--- src/rtl/mod_alu_pipe.sv ---
// Two-stage pipelined modulo add/sub/inc/dec ALU for the clock/calendar fields.
// Latency 2 cycles from acceptance to out_valid; 1 op/cycle while out_ready=1.
// Backpressure: stage 1 fills its bubble while stage 2 stalls; in_ready drops once both are full.
module mod_alu_pipe #(
    parameter int WIDTH   = 6,
    parameter int MODULUS = 60,
    parameter int TAG_W   = 2
) (
    input  logic             clk,
    input  logic             rst,
    input  logic             in_valid,
    output logic             in_ready,
    input  logic [WIDTH-1:0] in_a,
    input  logic [WIDTH-1:0] in_b,
    input  logic [1:0]       in_op,
    input  logic             in_cin,
    input  logic [TAG_W-1:0] in_tag,
    output logic             out_valid,
    input  logic             out_ready,
    output logic [WIDTH-1:0] out_result,
    output logic             out_cout,
    output logic             out_err,
    output logic [TAG_W-1:0] out_tag
);

    // Two guard bits hold -MODULUS..2*MODULUS-1 even when MODULUS = 2**WIDTH.
    localparam int RW = WIDTH + 2;
    localparam logic signed [RW-1:0] MOD_S = RW'(MODULUS);

    localparam logic [1:0] OP_ADD = 2'b00;
    localparam logic [1:0] OP_SUB = 2'b01;
    localparam logic [1:0] OP_INC = 2'b10;

    typedef struct packed {
        logic signed [RW-1:0] raw;
        logic                 err;
        logic [TAG_W-1:0]     tag;
    } s1_t;

    logic                    s1_vld;
    s1_t                     s1_d;
    s1_t                     s1_q;
    logic                    s2_vld;
    logic                    s2_adv;
    logic [WIDTH-1:0]        s2_res_q;
    logic                    s2_cout_q;
    logic                    s2_err_q;
    logic [TAG_W-1:0]        s2_tag_q;
    logic [WIDTH-1:0]        s2_res_d;
    logic                    s2_cout_d;

    logic signed [RW-1:0]    a_x;
    logic signed [RW-1:0]    b_x;
    logic signed [RW-1:0]    c_x;
    logic signed [RW-1:0]    raw_q;

    assign s2_adv   = !s2_vld || out_ready;
    assign in_ready = !s1_vld || s2_adv;

    assign a_x = $signed({2'b00, in_a});
    assign b_x = $signed({2'b00, in_b});
    assign c_x = $signed({{(RW-1){1'b0}}, in_cin});

    always_comb begin
        s1_d     = '0;
        s1_d.tag = in_tag;
        case (in_op)
            OP_ADD:  s1_d.raw = a_x + b_x + c_x;
            OP_SUB:  s1_d.raw = a_x - b_x - c_x;
            OP_INC:  s1_d.raw = a_x + c_x;
            default: s1_d.raw = a_x - c_x;
        endcase
        // B only matters for the two-operand ops.
        s1_d.err = (a_x >= MOD_S) || ((b_x >= MOD_S) && !in_op[1]);
    end

    assign raw_q = s1_q.raw;

    always_comb begin
        s2_res_d  = '0;
        s2_cout_d = 1'b0;
        if (s1_q.err) begin
            s2_res_d  = '0;
            s2_cout_d = 1'b0;
        end else if (raw_q >= MOD_S) begin
            s2_res_d  = WIDTH'(raw_q - MOD_S);
            s2_cout_d = 1'b1;
        end else if (raw_q[RW-1]) begin
            s2_res_d  = WIDTH'(raw_q + MOD_S);
            s2_cout_d = 1'b1;
        end else begin
            s2_res_d  = WIDTH'(raw_q);
            s2_cout_d = 1'b0;
        end
    end

    always_ff @(posedge clk or posedge rst) begin
        if (rst) begin
            s1_vld    <= 1'b0;
            s1_q      <= '0;
            s2_vld    <= 1'b0;
            s2_res_q  <= '0;
            s2_cout_q <= 1'b0;
            s2_err_q  <= 1'b0;
            s2_tag_q  <= '0;
        end else begin
            if (in_ready) begin
                s1_vld <= in_valid;
                if (in_valid) begin
                    s1_q <= s1_d;
                end
            end
            if (s2_adv) begin
                s2_vld <= s1_vld;
                if (s1_vld) begin
                    s2_res_q  <= s2_res_d;
                    s2_cout_q <= s2_cout_d;
                    s2_err_q  <= s1_q.err;
                    s2_tag_q  <= s1_q.tag;
                end
            end
        end
    end

    assign out_valid  = s2_vld;
    assign out_result = s2_res_q;
    assign out_cout   = s2_cout_q;
    assign out_err    = s2_err_q;
    assign out_tag    = s2_tag_q;

endmodule

--- config.mk ---
export PLATFORM = asap7
export DESIGN_NAME = mod_alu_pipe
export DESIGN_NICKNAME = d
export VERILOG_FILES = /design/src/rtl/mod_alu_pipe.sv
export SDC_FILE = /design/constraint.sdc
export NUM_CORES = 1
export LEC_CHECK = 0
export ABC_AREA = 1
export BUFFER_PORTS_ARGS = -buffer_cell BUFx2_ASAP7_75t_R
export CORE_MARGIN = 0.75
export CORE_UTILIZATION = 30
export CORNER = TC
export DETAILED_ROUTE_END_ITERATION = 6
export PLACE_DENSITY = 0.51
export SYNTH_ARGS = -nofsm -noshare
export SYNTH_HDL_FRONTEND = slang
export SYNTH_SLANG_ARGS = --single-unit
--- constraint.sdc ---
# times in ps, capacitances in fF
create_clock -name clk -period 562 [get_ports clk]
set_input_delay 112.4 -clock clk [delete_from_list [all_inputs] [get_ports clk]]
set_output_delay 112.4 -clock clk [all_outputs]
set_load 2 [all_outputs]
; ---- Word-level counts from Yosys, hierarchy flattened
; Index checks and enable logic that the tools add are counted.
[totals]
out_inout_bits = 12
regBits = 23
in_bits = 21
[classes]
eq_ne = 2
muxes = 7
magnitude_cmp = 3
n_addsub = 8
reduce_logical = 10
[op_table]
columns = operator, n
row1 = $pmux W8 S3, 1
row2 = $mux W6, 3
row3 = $ge A6 B6 Y1 const B, 2
row4 = $add A7 B1 Y8, 1
row5 = $ge A8 B7 Y1 const B, 1
row6 = $sub A7 B2 Y8, 1
row7 = $add A6 B1 Y7, 1
row8 = $add A6 B6 Y7, 1
row9 = $sub A6 B1 Y7, 1
row10 = $sub A6 B6 Y7, 1
row11 = $add A6 B3 Y6 const B, 1
row12 = $sub A6 B3 Y6 const B, 1
row13 = $reduce_and A2 Y1, 2
row14 = $logic_not A1 Y1, 3
row15 = $logic_or A1 B1 Y1, 3
row16 = $mux W1, 3
row17 = $eq A2 B1 Y1 const B, 1
row18 = $eq A2 B2 Y1 const B, 1
row19 = $logic_not A2 Y1, 1
row20 = $logic_and A1 B1 Y1, 1

; ---- Depth between registers and ports, before layout
; Gate-level depths: netlist of the first run.
[depth]
word_depth = 4
mapped_depth = 11

; ---- Worst setup path after synthesis of the first run
; OpenSTA, ideal clock, no wires.
[synth_timing]
path_type = input -> register
from = in in_a[1]
to = reg s1_q (netlist bit raw_q[5])
arrival_time_ps = 379.5
stages = 10
setup_ps = 24.0
path_buffers = 1
setup_slack_ps = 158.5
path_cell_list = BUFx3 -> INVx4 -> FAx1 -> NOR3x2 -> NAND2x2 -> AOI21x1 -> NAND2x2 -> AND2x2 -> OAI21x1 -> AOI21x1
[synth_via]
elab_chain_len = 3
elab_cells_between_ends = 7
[synth_rtl]
columns = element, line
row1 = "start, declared", 13  ; input logic [WIDTH-1:0] in_a,
row2 = $sub A6 B6 Y7 or $add A6 B6 Y7 (tied branches), "69, 68"
row3 = $sub A7 B2 Y8 or $add A7 B1 Y8 (tied branches), "69, 68"
row4 = $pmux W8 S3 (*), 67  ; case (in_op)
row5 = "end signal, assigned", 100  ; s1_q <= '0;
row6 = "end signal, assigned", 110  ; s1_q <= s1_d;
row7 = "end, declared", 42  ; s1_t s1_q;
; Mark *: on every way between the ends. The rest lies on a longest branch, timed or not.
; A chain may end at the register's enable or synchronous reset.

; ---- Final worst setup path of the first run
[layout_timing]
from = in in_b[0]
to = reg s1_q (netlist bit raw_q[5])
[layout_via]
elab_chain_len = 3
elab_cells_between_ends = 5
[layout_rtl]
columns = element, line
row1 = "start, declared", 14  ; input logic [WIDTH-1:0] in_b,
row2 = $sub A6 B6 Y7 or $add A6 B6 Y7 (tied branches), "69, 68"
row3 = $sub A7 B2 Y8 or $add A7 B1 Y8 (tied branches), "69, 68"
row4 = $pmux W8 S3 (*), 67
; Marks and branches as above.

==> results.rst, run 1 <==
.. list-table::
   :header-rows: 1

   * - Metric
     - Value
   * - Number of DRC violations after detailed-routing iteration 0
     - 36
   * - Internal power of the cells
     - around 100 µW
   * - Share of synthesized area occupied by flip-flops and latches
     - 0.2821
   * - DIE AREA
     - around 140 µm²
   * - Global-route wire length before repair
     - between 800 and 900 µm
   * - Post-synth top area share
     - 0.2821
   * - Routed via count divided by cell count
     - around 5.5
   * - Number of buffers on the longest clock path
     - 2
   * - Highest-delay cell along the critical path
     - FAx1_ASAP7_75t_R
   * - Share of post-route cells with drive strength above 1
     - 0.2890
   * - Warnings, synthesis
     - 1
   * - Clock latency of the later-clocked register in the worst-skew pair
     - ~48 ps
   * - Detailed placer's ending HPWL
     - 449 µm
   * - Worst slew margin
     - 0.3983
   * - Combinational Power Share
     - 0.487
   * - Actual slew at the worst max-slew pin
     - between 150 and 200 ps
   * - Classification of the worst-slack hold path
     - reg -> reg
   * - Wire length reported by the detailed router
     - 525 µm
   * - Power share of the clock group
     - 0.133
   * - Unrepaired setup endpoints after global routing
     - no
   * - Number of hold buffers added after cts
     - 0
   * - Port Buffer Count
     - 32
   * - Routed length per placed instance
     - about 1.4 µm
   * - Worst setup path category
     - in -> reg
   * - Final weighted congestion of routability-driven global placement
     - approximately 0.49
   * - CTS tree
     - built
   * - Placed Cells incl. Taps
     - around 370
   * - Via count
     - approximately 2000
   * - Horizontal die dimension
     - approximately 12 µm
   * - Total setup violations reported at the end of the flow
     - 0
   * - Minimum period implied by the final worst setup slack
     - roughly 380 ps
   * - Root buffer cell
     - BUFx2_ASAP7_75t_R
   * - Skew final
     - approximately 4.6 ps
   * - Worst ir drop on vdd
     - around 1.8 mV
   * - CP Capture Type
     - register
   * - Layout Nets
     - approximately 330
   * - Site row count
     - 37
   * - CP max stage delay
     - around 85 ps
   * - # resized after CTS
     - 0
   * - Total congestion overflow after global routing
     - 0
   * - Static power due to leakage
     - approximately 0.022 µW
   * - Net switching share of the total power
     - 0.3896
   * - Largest area contributor in the netlist
     - DFFASRHQNx1_ASAP7_75t_R
   * - Buffers and inverters on the worst path
     - 2
   * - Signal arrival time at the worst endpoint
     - ~410 ps
   * - Peak Freq
     - between 2000 and 3000 MHz
   * - TritonRoute pass-1 iters
     - 2
   * - Global-route total usage across every layer
     - 0.04914
   * - Data required time of the worst path
     - 592 ps
   * - Postcts setup bufs
     - 0
   * - Count of nets left with antenna violations after detail routing
     - 0
   * - Highest fanout seen on the critical path
     - 4
   * - Critical path's top delay family
     - simple AND/OR/NAND/NOR gates
   * - Setup TNS
     - 0 ps
   * - Area of the mapped netlist
     - about 31 µm²
   * - Core Region
     - slightly above 100 µm²
   * - Synth Area per Inst
     - about 0.12 µm²
   * - Number of standard cells after synthesis
     - 250
   * - I/O Pins
     - 33
   * - Final number of hold-violating endpoints
     - 0
   * - Top cells by area, synth
     - DFFASRHQNx1_ASAP7_75t_R, NOR2x1_ASAP7_75t_R, AO21x1_ASAP7_75t_R, INVx1_ASAP7_75t_R, NAND2x1_ASAP7_75t_R
   * - Ant diodes
     - 0
   * - Max-capacitance violation count
     - 0
   * - Syn-to-layout area delta
     - 15.66%
   * - Pin count of the biggest net entering global routing
     - 24
   * - Placed Instance Area
     - 35.46 µm²
   * - Die Height
     - approximately 12 µm
   * - Number of global-route vias before repair
     - 2042
   * - Part of the power in registers
     - 0.380
   * - CTS sink count
     - 23
   * - Final std cells w/o fill
     - about 380
   * - Clock slew at the register clock pins of the worst setup and hold paths
     - 36 ps
   * - Cells along the critical path
     - BUFx2 > INVx2 > NOR2x2 > FAx1 > NOR3x2 > NAND2x2 > AOI21x1 > NAND2x2 > AND2x2 > OAI21x1 > AOI21x1
   * - Final cycle utilization of the critical path
     - 0.6807
   * - Status
     - finished, final reports clean
   * - Clock H-tree levels
     - 1
   * - Switching component of the power
     - 62.20 µW
   * - Number of synthesized register bits
     - 23
   * - Power per unit of standard cell area
     - between 4000 and 5000 nW/µm²
   * - Pins over their slew limit
     - 0
   * - Drt drc
     - 0
   * - Starting Density
     - 0.3064
   * - CTS buffer count
     - 3
   * - Count of distinct cell types in the synthesized netlist
     - 37
   * - Type of origin of the critical path
     - primary input
   * - Summed area of non-filler cells in the final layout
     - between 30 and 40 µm²
==> power groups by stage <==
stage               sequential (µW)  clock [µW]  combinational [µW]
detailed placement             62.2           0                78.7
global placement               62.2           0                78.3
global route                   61.3        23.1                82.7
finish                         60.6        21.2                77.8
CTS                            60.7        21.8                78.8
floorplan                      61.3           0                64.3
==> area by class of cell <==
| class | instances | area [µm²] |
|---|---|---|
| Timing Repair Buffer | 32 | 2.333 |
| Fill cell | 527 | 65.13 |
| Tap cell | 74 | 2.158 |
| Tie cell | 23 | 1.006 |
| Sequential cell | 23 | 8.719 |
| Multi-Input combinational cell | 174 | 19.16 |
| Inverter | 45 | 2.085 |
| Clock buffer | 4 | 0.2916 |
==> final timing paths <==
check                      depth (start not counted)  slack [ps]       endpoint     startpoint
max                                               11         179       raw_q[5]        in_b[0]
max reg2reg                                        6         270       raw_q[3]      out_valid
min reg2reg                                        1          56  out_result[0]  out_result[0]
max in group asynchronous                          2         420       raw_q[2]            rst
min                                                1          56  out_result[0]  out_result[0]
min in group asynchronous                          2         107      out_valid            rst
==> routing by layer <==
layer	vias to the layer above	track usage	wire length, µm	share of wire
M1	872	-	-	-
M6	0	0	0	0
M4	14	0.01035	25	0.048
M5	0	0.009512	11	0.021
M3	58	0.1005	256	0.49
M7	-	0	0	0
M2	1111	0.1177	232	0.44
==> state kept, by name, summed over array words and instances, names as in the netlist <==
| register | flops |
|---|---|
| s1_q | 3 |
| out_cout | 1 |
| raw_q | 8 |
| out_valid | 1 |
| s1_vld | 1 |
| out_err | 1 |
| out_result | 6 |
| out_tag | 2 |
==> cell usage after synthesis (all sizes together) <==
| library cell | instances |
|---|---|
| NOR3 | 2 |
| AND5 | 1 |
| AOI211 | 1 |
| AND2 | 11 |
| DFFASRHQN | 23 |
| OR3 | 9 |
| OR4 | 1 |
| OA21 | 10 |
| OAI21 | 13 |
| NOR2 | 29 |
| INV | 45 |
| BUF | 7 |
| AOI22 | 1 |
| AO22 | 4 |
| TIEHI | 1 |
| FA | 4 |
| AO21 | 22 |
| OAI22 | 5 |
| XNOR2 | 2 |
| XOR2 | 12 |
| AND4 | 3 |
| AOI21 | 7 |
| AND3 | 8 |
| OA211 | 1 |
| MAJ | 5 |
| NAND2 | 22 |
| OR2 | 1 |
==> stage by stage <==
| step | power [µW] | utilization | setup slack [ps] | hold slack (ps) |
|---|---|---|---|---|
| after floorplan | 125.6 | - | 158.5 | 55.93 |
| after global placement | 140.5 | 0.3515 | 132.4 | 58.27 |
| after detailed placement | 140.9 | 0.3515 | 125.2 | 58.50 |
| after CTS | 161.4 | 0.3544 | 181.7 | 56.70 |
| after global routing | 167.1 | 0.3544 | 170.5 | 57.67 |
| final | 159.7 | 0.3544 | 179.4 | 56.29 |
==> cells by family (layout without fill, tap and decap cells) <==
logic type | after synthesis | count (layout) | synth area share
simple gates | 87 | 87 | 0.2722
buf+inv | 52 | 81 | 0.09670
compound gates | 64 | 64 | 0.2255
other cells | 1 | 23 | 0.001415
fa+ha+maj | 9 | 9 | 0.04811
xor+xnor | 14 | 14 | 0.07406
flops | 23 | 23 | 0.2821
==> cell usage in the layout, fill, tap and decap left out, drive strengths merged <==
cell type / count
AND3: 8
FA: 4
OR2: 1
DFFASRHQN: 23
AOI21: 7
OA211: 1
XOR2: 12
TIEHI: 23
XNOR2: 2
NOR3: 2
AND5: 1
AOI211: 1
OR4: 1
AO22: 4
NOR2: 29
OR3: 9
NAND2: 22
INV: 45
AOI22: 1
AO21: 22
OA21: 10
AND4: 3
MAJ: 5
OAI22: 5
AND2: 11
BUF: 36
OAI21: 13
Power figures use the tool's default switching activity.
==> run 2: changes to the inputs <==
--- a/config.mk
+++ b/config.mk
@@ -5,13 +5,13 @@
 export SDC_FILE = /design/constraint.sdc
 export NUM_CORES = 1
 export LEC_CHECK = 0
-export ABC_AREA = 1
+export ABC_AREA = 0
 export BUFFER_PORTS_ARGS = -buffer_cell BUFx2_ASAP7_75t_R
 export CORE_MARGIN = 0.75
 export CORE_UTILIZATION = 30
 export CORNER = TC
 export DETAILED_ROUTE_END_ITERATION = 6
-export PLACE_DENSITY = 0.51
+export PLACE_DENSITY = 0.53
 export SYNTH_ARGS = -nofsm -noshare
 export SYNTH_HDL_FRONTEND = slang
 export SYNTH_SLANG_ARGS = --single-unit
==> constraint.sdc (replaced) <==
# times in ps, capacitances in fF
create_clock -name clk -period 350 [get_ports clk]
set_input_delay 70 -clock clk [delete_from_list [all_inputs] [get_ports clk]]
set_output_delay 70 -clock clk [all_outputs]
set_load 2 [all_outputs]
==> results.rst, run 2 <==
.. list-table::
   :header-rows: 1

   * - Metric
     - Value
   * - Status
     - finished, final reports clean
   * - Port Buffer Count
     - 32
   * - Pin count of the biggest net entering global routing
     - 24
   * - Post-synth top area share
     - 0.2887
   * - Power per unit of standard cell area
     - slightly below 8000 nW/µm²
   * - Postcts setup bufs
     - 0
   * - Signal arrival time at the worst endpoint
     - roughly 350 ps
   * - Register-to-Register Setup Slack
     - 80 ps
   * - Data required time of the worst path
     - 383 ps
   * - Root buffer cell
     - BUFx2_ASAP7_75t_R
   * - Reg2Reg Depth
     - 4
   * - Largest area contributor in the netlist
     - DFFASRHQNx1_ASAP7_75t_R
   * - Starting Density
     - 0.3110
   * - Die Height
     - about 12 µm
   * - CTS sink count
     - 23
   * - Pins over their slew limit
     - 0
   * - Number of hold buffers added after cts
     - 0
   * - Max-capacitance violation count
     - 0
   * - Horizontal die dimension
     - roughly 12 µm
   * - Core Region
     - between 90 and 100 µm²
   * - Global-route total usage across every layer
     - 0.04907
   * - Highest routing layer actually used
     - M5
   * - Clock slew at the register clock pins of the worst setup and hold paths
     - between 40 and 50 ps
   * - CTS tree
     - built
   * - Worst slew margin
     - 0.4156
   * - Leading cell type in the layout, fill and taps excluded
     - BUFx2_ASAP7_75t_R
   * - Total length of routed M4 wires
     - ~31 µm
   * - Top cells by area, synth
     - DFFASRHQNx1_ASAP7_75t_R, XNOR2x2_ASAP7_75t_R, OA21x2_ASAP7_75t_R, NAND2x1_ASAP7_75t_R, INVx1_ASAP7_75t_R
   * - Layout Nets
     - about 310
   * - Number of buffers on the longest clock path
     - 2
   * - TritonRoute pass-1 iters
     - 4
   * - Minimum period implied by the final worst setup slack
     - 319.0 ps
   * - Type of origin of the critical path
     - primary input
   * - Worst setup path category
     - in -> reg
   * - Clock latency of the later-clocked register in the worst-skew pair
     - between 40 and 50 ps
   * - Beginning of the critical path
     - in_a[0]
   * - Most frequent cell after synthesis
     - INVx1_ASAP7_75t_R
   * - Final cycle utilization of the critical path
     - 0.9113
   * - Actual slew at the worst max-slew pin
     - ~190 ps
   * - Highest fanout seen on the critical path
     - 3
   * - Synth Area per Inst
     - ~0.13 µm²
   * - Number of standard cells after synthesis
     - between 200 and 250
   * - Number of global-route vias before repair
     - about 2000
   * - Area of the mapped netlist
     - a little over 30 µm²
   * - Routed via count divided by cell count
     - 5.858
   * - CTS buffer count
     - 3
   * - Number of synthesized register bits
     - 23
   * - Final number of hold-violating endpoints
     - 0
   * - Warnings, synthesis
     - 1
   * - Final std cells w/o fill
     - around 360
   * - Syn-to-layout area delta
     - 19.32%
   * - Dominant synthesized flop cell
     - DFFASRHQNx1_ASAP7_75t_R
   * - Worst ir drop on vdd
     - ~2.4 mV
   * - Share of synthesized area occupied by flip-flops and latches
     - 0.2887
   * - Commonest cells after routing, fill and taps aside
     - BUFx2_ASAP7_75t_R, INVx1_ASAP7_75t_R, DFFASRHQNx1_ASAP7_75t_R, TIEHIx1_ASAP7_75t_R, OA21x2_ASAP7_75t_R
   * - Worst R2R Start
     - s1_vld
   * - Share of post-route cells with drive strength above 1
     - 0.4251
   * - Count of distinct cell types in the synthesized netlist
     - 35
   * - Drt drc
     - 0
   * - Global-route wire length before repair
     - approximately 880 µm
   * - Total design power
     - roughly 280 µW
   * - Final weighted congestion of routability-driven global placement
     - between 0.5 and 0.6
   * - Total setup violations reported at the end of the flow
     - 0
   * - Peak Freq
     - between 3000 and 4000 MHz
   * - Ant diodes
     - 0
   * - Total congestion overflow after global routing
     - 0
   * - Wire length reported by the detailed router
     - between 500 and 600 µm
   * - Flip-flop count of the largest register, all copies and words added
     - 8
   * - Routed M3 length
     - 253 µm
   * - Classification of the worst-slack hold path
     - in -> reg
   * - CP Capture Type
     - register
   * - Capture point of the worst path
     - raw_q[6]
   * - Leading post-synthesis cells by instance count
     - INVx1_ASAP7_75t_R, DFFASRHQNx1_ASAP7_75t_R, OA21x2_ASAP7_75t_R
   * - Clock H-tree levels
     - 1
   * - Static power due to leakage
     - between 0.02 and 0.025 µW
   * - Endpoint of the most critical register-to-register path
     - s1_q[0]
   * - I/O Pins
     - 33
   * - Placed Cells incl. Taps
     - 355
   * - Via count
     - 2103
   * - Skew final
     - between 5 and 6 ps
   * - Wl on M2
     - around 220 µm
   * - # resized after CTS
     - 0
   * - Routed length per placed instance
     - roughly 1.5 µm
   * - DIE AREA
     - 133.0 µm²
   * - Site row count
     - 36
   * - Layout fillers
     - around 500
   * - Count of nets left with antenna violations after detail routing
     - 0
   * - Share of flip-flops with an asynchronous set or reset after synthesis
     - 1.000
   * - Detailed placer's ending HPWL
     - 435.9 µm
   * - Unrepaired setup endpoints after global routing
     - no
   * - Number of DRC violations after detailed-routing iteration 0
     - between 40 and 50
run 2: cell count changes in the layout (fill, tap and decap cells not counted), moves of 11 or more:
cell                 change
OA21x2_ASAP7_75t_R      +11
NOR2x1_ASAP7_75t_R      -23
XNOR2x2_ASAP7_75t_R     +13
AO21x1_ASAP7_75t_R      -13
BUFx3_ASAP7_75t_R       +13
run 2: kinds of logic (layout without fill, tap and decap cells):
| group | after synthesis | in the layout | synth area share |
|---|---|---|---|
| XOR/XNOR | 23 | 23 | 0.1246 |
| flip-flops | 23 | 23 | 0.2887 |
| AND/OR/NAND/NOR | 56 | 56 | 0.1700 |
| adder cells (fa/ha/maj) | 13 | 13 | 0.06615 |
| other | 1 | 23 | 0.001449 |
| AO/OA/AOI/OAI | 63 | 63 | 0.2492 |
| buffers and inverters | 52 | 86 | 0.09995 |
run 2: layer usage:
layer  vias up  track usage
M4          13      0.01047
M7           -            0
M2        1145       0.1119
M1         858            -
M6           0            0
M3          87       0.1008
M5           0      0.01488
run 2: how the worst min path moves through the flow:
stage | end | start | cells after the start
floorplan | out_result[0] | out_result[0] | 1
global placement | out_result[1] | out_result[1] | 1
detailed placement | out_result[1] | out_result[1] | 1
CTS | out_valid | out_ready | 2
global route | out_valid | out_ready | 2
finish | out_valid | out_ready | 2
run 2: layout make-up:
type	instances	area, µm²	share of cell area
multi-input cells	155	18.49	0.5132
flip-flops and latches	23	8.719	0.2420
repair buffers	46	3.616	0.1004
well taps	72	2.100	0.05828
inverters	36	1.677	0.04654
tie cells	23	1.006	0.02792
clock buffers	4	0.4228	0.01174
run 2: critical path, cell delays in order:
cell                 delay, ps
BUFx2_ASAP7_75t_R           22
INVx5_ASAP7_75t_R            8
AND2x4_ASAP7_75t_R          19
FAx1_ASAP7_75t_R            58
INVx1_ASAP7_75t_R           17
AND3x2_ASAP7_75t_R          32
AND2x4_ASAP7_75t_R          20
OA211x2_ASAP7_75t_R         31
OA211x2_ASAP7_75t_R         29
OA22x2_ASAP7_75t_R          24
OA21x2_ASAP7_75t_R          21
run 2: where the power goes:
part           switching, µW  leakage (µW)  internal [µW]
Sequential              16.6       0.00408           87.1
Clock                   23.6      0.000512           20.8
Combinational           60.7        0.0191           68.9
Total                    101        0.0237            177
run 2: metrics by stage:
step                      worst slack, ps    util  hold WS [ps]  setup TNS, ps  cell area (µm²)
after floorplan                    -12.36       -         54.76         -43.75            31.46
after global placement             -18.82  0.3667         56.62         -74.46            35.60
after detailed placement           -22.17  0.3667         57.22         -91.22            35.60
after CTS                           30.72  0.3710         24.85              0            36.03
after global routing                23.23  0.3710         23.40              0            36.03
final                               31.04  0.3710         25.01              0            36.03
==> run 3: changes to the inputs <==
--- a/config.mk
+++ b/config.mk
@@ -6,7 +6,7 @@
 export NUM_CORES = 1
 export LEC_CHECK = 0
 export ABC_AREA = 0
-export BUFFER_PORTS_ARGS = -buffer_cell BUFx2_ASAP7_75t_R
+export BUFFER_PORTS_ARGS = -buffer_cell BUFx4_ASAP7_75t_R
 export CORE_MARGIN = 0.75
 export CORE_UTILIZATION = 30
 export CORNER = TC
==> results.rst, run 3 (same netlist as run 2, synthesis figures left out) <==
.. list-table::
   :header-rows: 1

   * - Metric
     - Value
   * - Status
     - finished, final reports clean
   * - Worst slew margin
     - 0.4029
   * - Summed area of non-filler cells in the final layout
     - about 37 µm²
   * - Routed via count divided by cell count
     - between 5 and 6
   * - Horizontal die dimension
     - around 12 µm
   * - Routed length per placed instance
     - between 1 and 1.5 µm
   * - Signal arrival time at the worst endpoint
     - 346 ps
   * - Commonest cells after routing, fill and taps aside
     - INVx1_ASAP7_75t_R, BUFx4_ASAP7_75t_R, DFFASRHQNx1_ASAP7_75t_R, TIEHIx1_ASAP7_75t_R, OA21x2_ASAP7_75t_R
   * - Number of hold buffers added after cts
     - 0
   * - Via count
     - between 2000 and 2500
   * - Starting Density
     - 0.3110
   * - Number of DRC violations after detailed-routing iteration 0
     - 58
   * - Power per unit of standard cell area
     - roughly 7800 nW/µm²
   * - Ant diodes
     - 0
   * - Highest fanout seen on the critical path
     - 3
   * - Setup TNS
     - 0 ps
   * - Core Region
     - around 97 µm²
   * - Total setup violations reported at the end of the flow
     - 0
   * - Data required time of the worst path
     - 379 ps
   * - Static power due to leakage
     - roughly 0.026 µW
   * - CP Capture Type
     - register
   * - Final number of hold-violating endpoints
     - 0
   * - Flip-flop count of the largest register, all copies and words added
     - 8
   * - # resized after CTS
     - 0
   * - Global-route total usage across every layer
     - 0.05022
   * - Pin count of the biggest net entering global routing
     - 24
   * - Share of post-route cells with drive strength above 1
     - 0.4291
   * - Actual slew at the worst max-slew pin
     - approximately 190 ps
   * - CTS tree
     - built
   * - Worst ir drop on vdd
     - 2.537 mV
   * - Root buffer cell
     - BUFx2_ASAP7_75t_R
   * - Detailed placer's ending HPWL
     - 436.1 µm
   * - Clock slew at the register clock pins of the worst setup and hold paths
     - roughly 41 ps
   * - Skew final
     - a little under 6 ps
   * - Drt drc
     - 0
   * - Syn-to-layout area delta
     - 22.79%
   * - DIE AREA
     - roughly 130 µm²
   * - Type of origin of the critical path
     - primary input
   * - Final cycle utilization of the critical path
     - 0.9058
   * - Worst setup path category
     - in -> reg
   * - Total design power
     - between 200 and 300 µW
   * - Placed Instance Area
     - about 37 µm²
   * - Minimum period implied by the final worst setup slack
     - roughly 320 ps
   * - Unrepaired setup endpoints after global routing
     - no
   * - Layout Nets
     - around 320
   * - Register-to-Register Setup Slack
     - between 70 and 80 ps
   * - Global-route wire length before repair
     - 916 µm
   * - Count of nets left with antenna violations after detail routing
     - 0
   * - Die Height
     - approximately 12 µm
   * - Site row count
     - 36
   * - Wire length reported by the detailed router
     - roughly 530 µm
   * - TritonRoute pass-1 iters
     - 3
   * - Pins over their slew limit
     - 0
   * - Peak Freq
     - 3154 MHz
   * - Port Buffer Count
     - 32
   * - Number of global-route vias before repair
     - between 2000 and 2500
   * - CTS sink count
     - 23
   * - Total congestion overflow after global routing
     - 0
   * - Max-capacitance violation count
     - 0
   * - CTS buffer count
     - 3
   * - Classification of the worst-slack hold path
     - in -> reg
   * - Postcts setup bufs
     - 0
   * - Number of buffers on the longest clock path
     - 2
   * - Clock latency of the later-clocked register in the worst-skew pair
     - between 50 and 60 ps
   * - Clock H-tree levels
     - 1
   * - Final weighted congestion of routability-driven global placement
     - between 0.5 and 0.6
   * - I/O Pins
     - 33
==> run 3: cell count changes in the layout (fill, tap and decap cells not counted) <==
cell / previous run / this run
BUFx2_ASAP7_75t_R: 35 / 3
BUFx4_ASAP7_75t_R: 0 / 32
BUFx3_ASAP7_75t_R: 13 / 16
BUFx6f_ASAP7_75t_R: 1 / 0
==> run 3: metrics by stage <==
step	util	setup slack, ps	hold slack (ps)	std cells
3_3_place_gp	0.3775	-22.43	56.75	357
4_1_cts	0.3818	32.99	29.06	361
5_1_grt	0.3818	28.62	27.70	361
3_5_place_dp	0.3775	-22.31	56.94	357
2_1_floorplan	-	-12.36	54.76	253
6_report	0.3818	32.97	28.60	361
==> run 3: path summary, 6_finish.rpt <==
path,endpoint,cells past startpoint,startpoint
max,raw_q[4],10,in_a[0]
min,out_valid,2,out_ready
max reg2reg,raw_q[5],4,s1_vld
min reg2reg,out_result[1],1,out_result[1]
max in group asynchronous,raw_q[6],2,rst
min in group asynchronous,s1_vld,2,rst
==> run 3: layout make-up <==
type                       instances  area, µm²
multi-input combinational        155      18.49
timing repair buffer              48      4.666
tie                               23      1.006
inverter                          36      1.677
fill                             540      60.03
tap                               72      2.100
clock buffer                       4     0.4228
sequential                        23      8.719
==> run 3: critical path, stage by stage <==
cell,delay (ps)
BUFx4_ASAP7_75t_R,26
MAJx2_ASAP7_75t_R,29
MAJx2_ASAP7_75t_R,26
MAJx2_ASAP7_75t_R,31
FAx1_ASAP7_75t_R,26
XNOR2x2_ASAP7_75t_R,41
OA21x2_ASAP7_75t_R,24
XNOR2x2_ASAP7_75t_R,25
OA211x2_ASAP7_75t_R,32
AOI22x1_ASAP7_75t_R,15
==> run 3: power breakdown <==
group | internal, µW | leakage [µW] | switching [µW]
logic | 77.8 | 0.0211 | 60.9
clock network | 20.8 | 0.000512 | 24.1
registers | 87.1 | 0.00408 | 16.7
==> run 3: routing by layer <==
layer,global-route usage,wire [µm],vias up
M4,0.01256,26,12
M6,0,0,0
M1,-,-,859
M3,0.09805,254,75
M7,0,0,-
M5,0.01240,12,0
M2,0.1214,238,1180
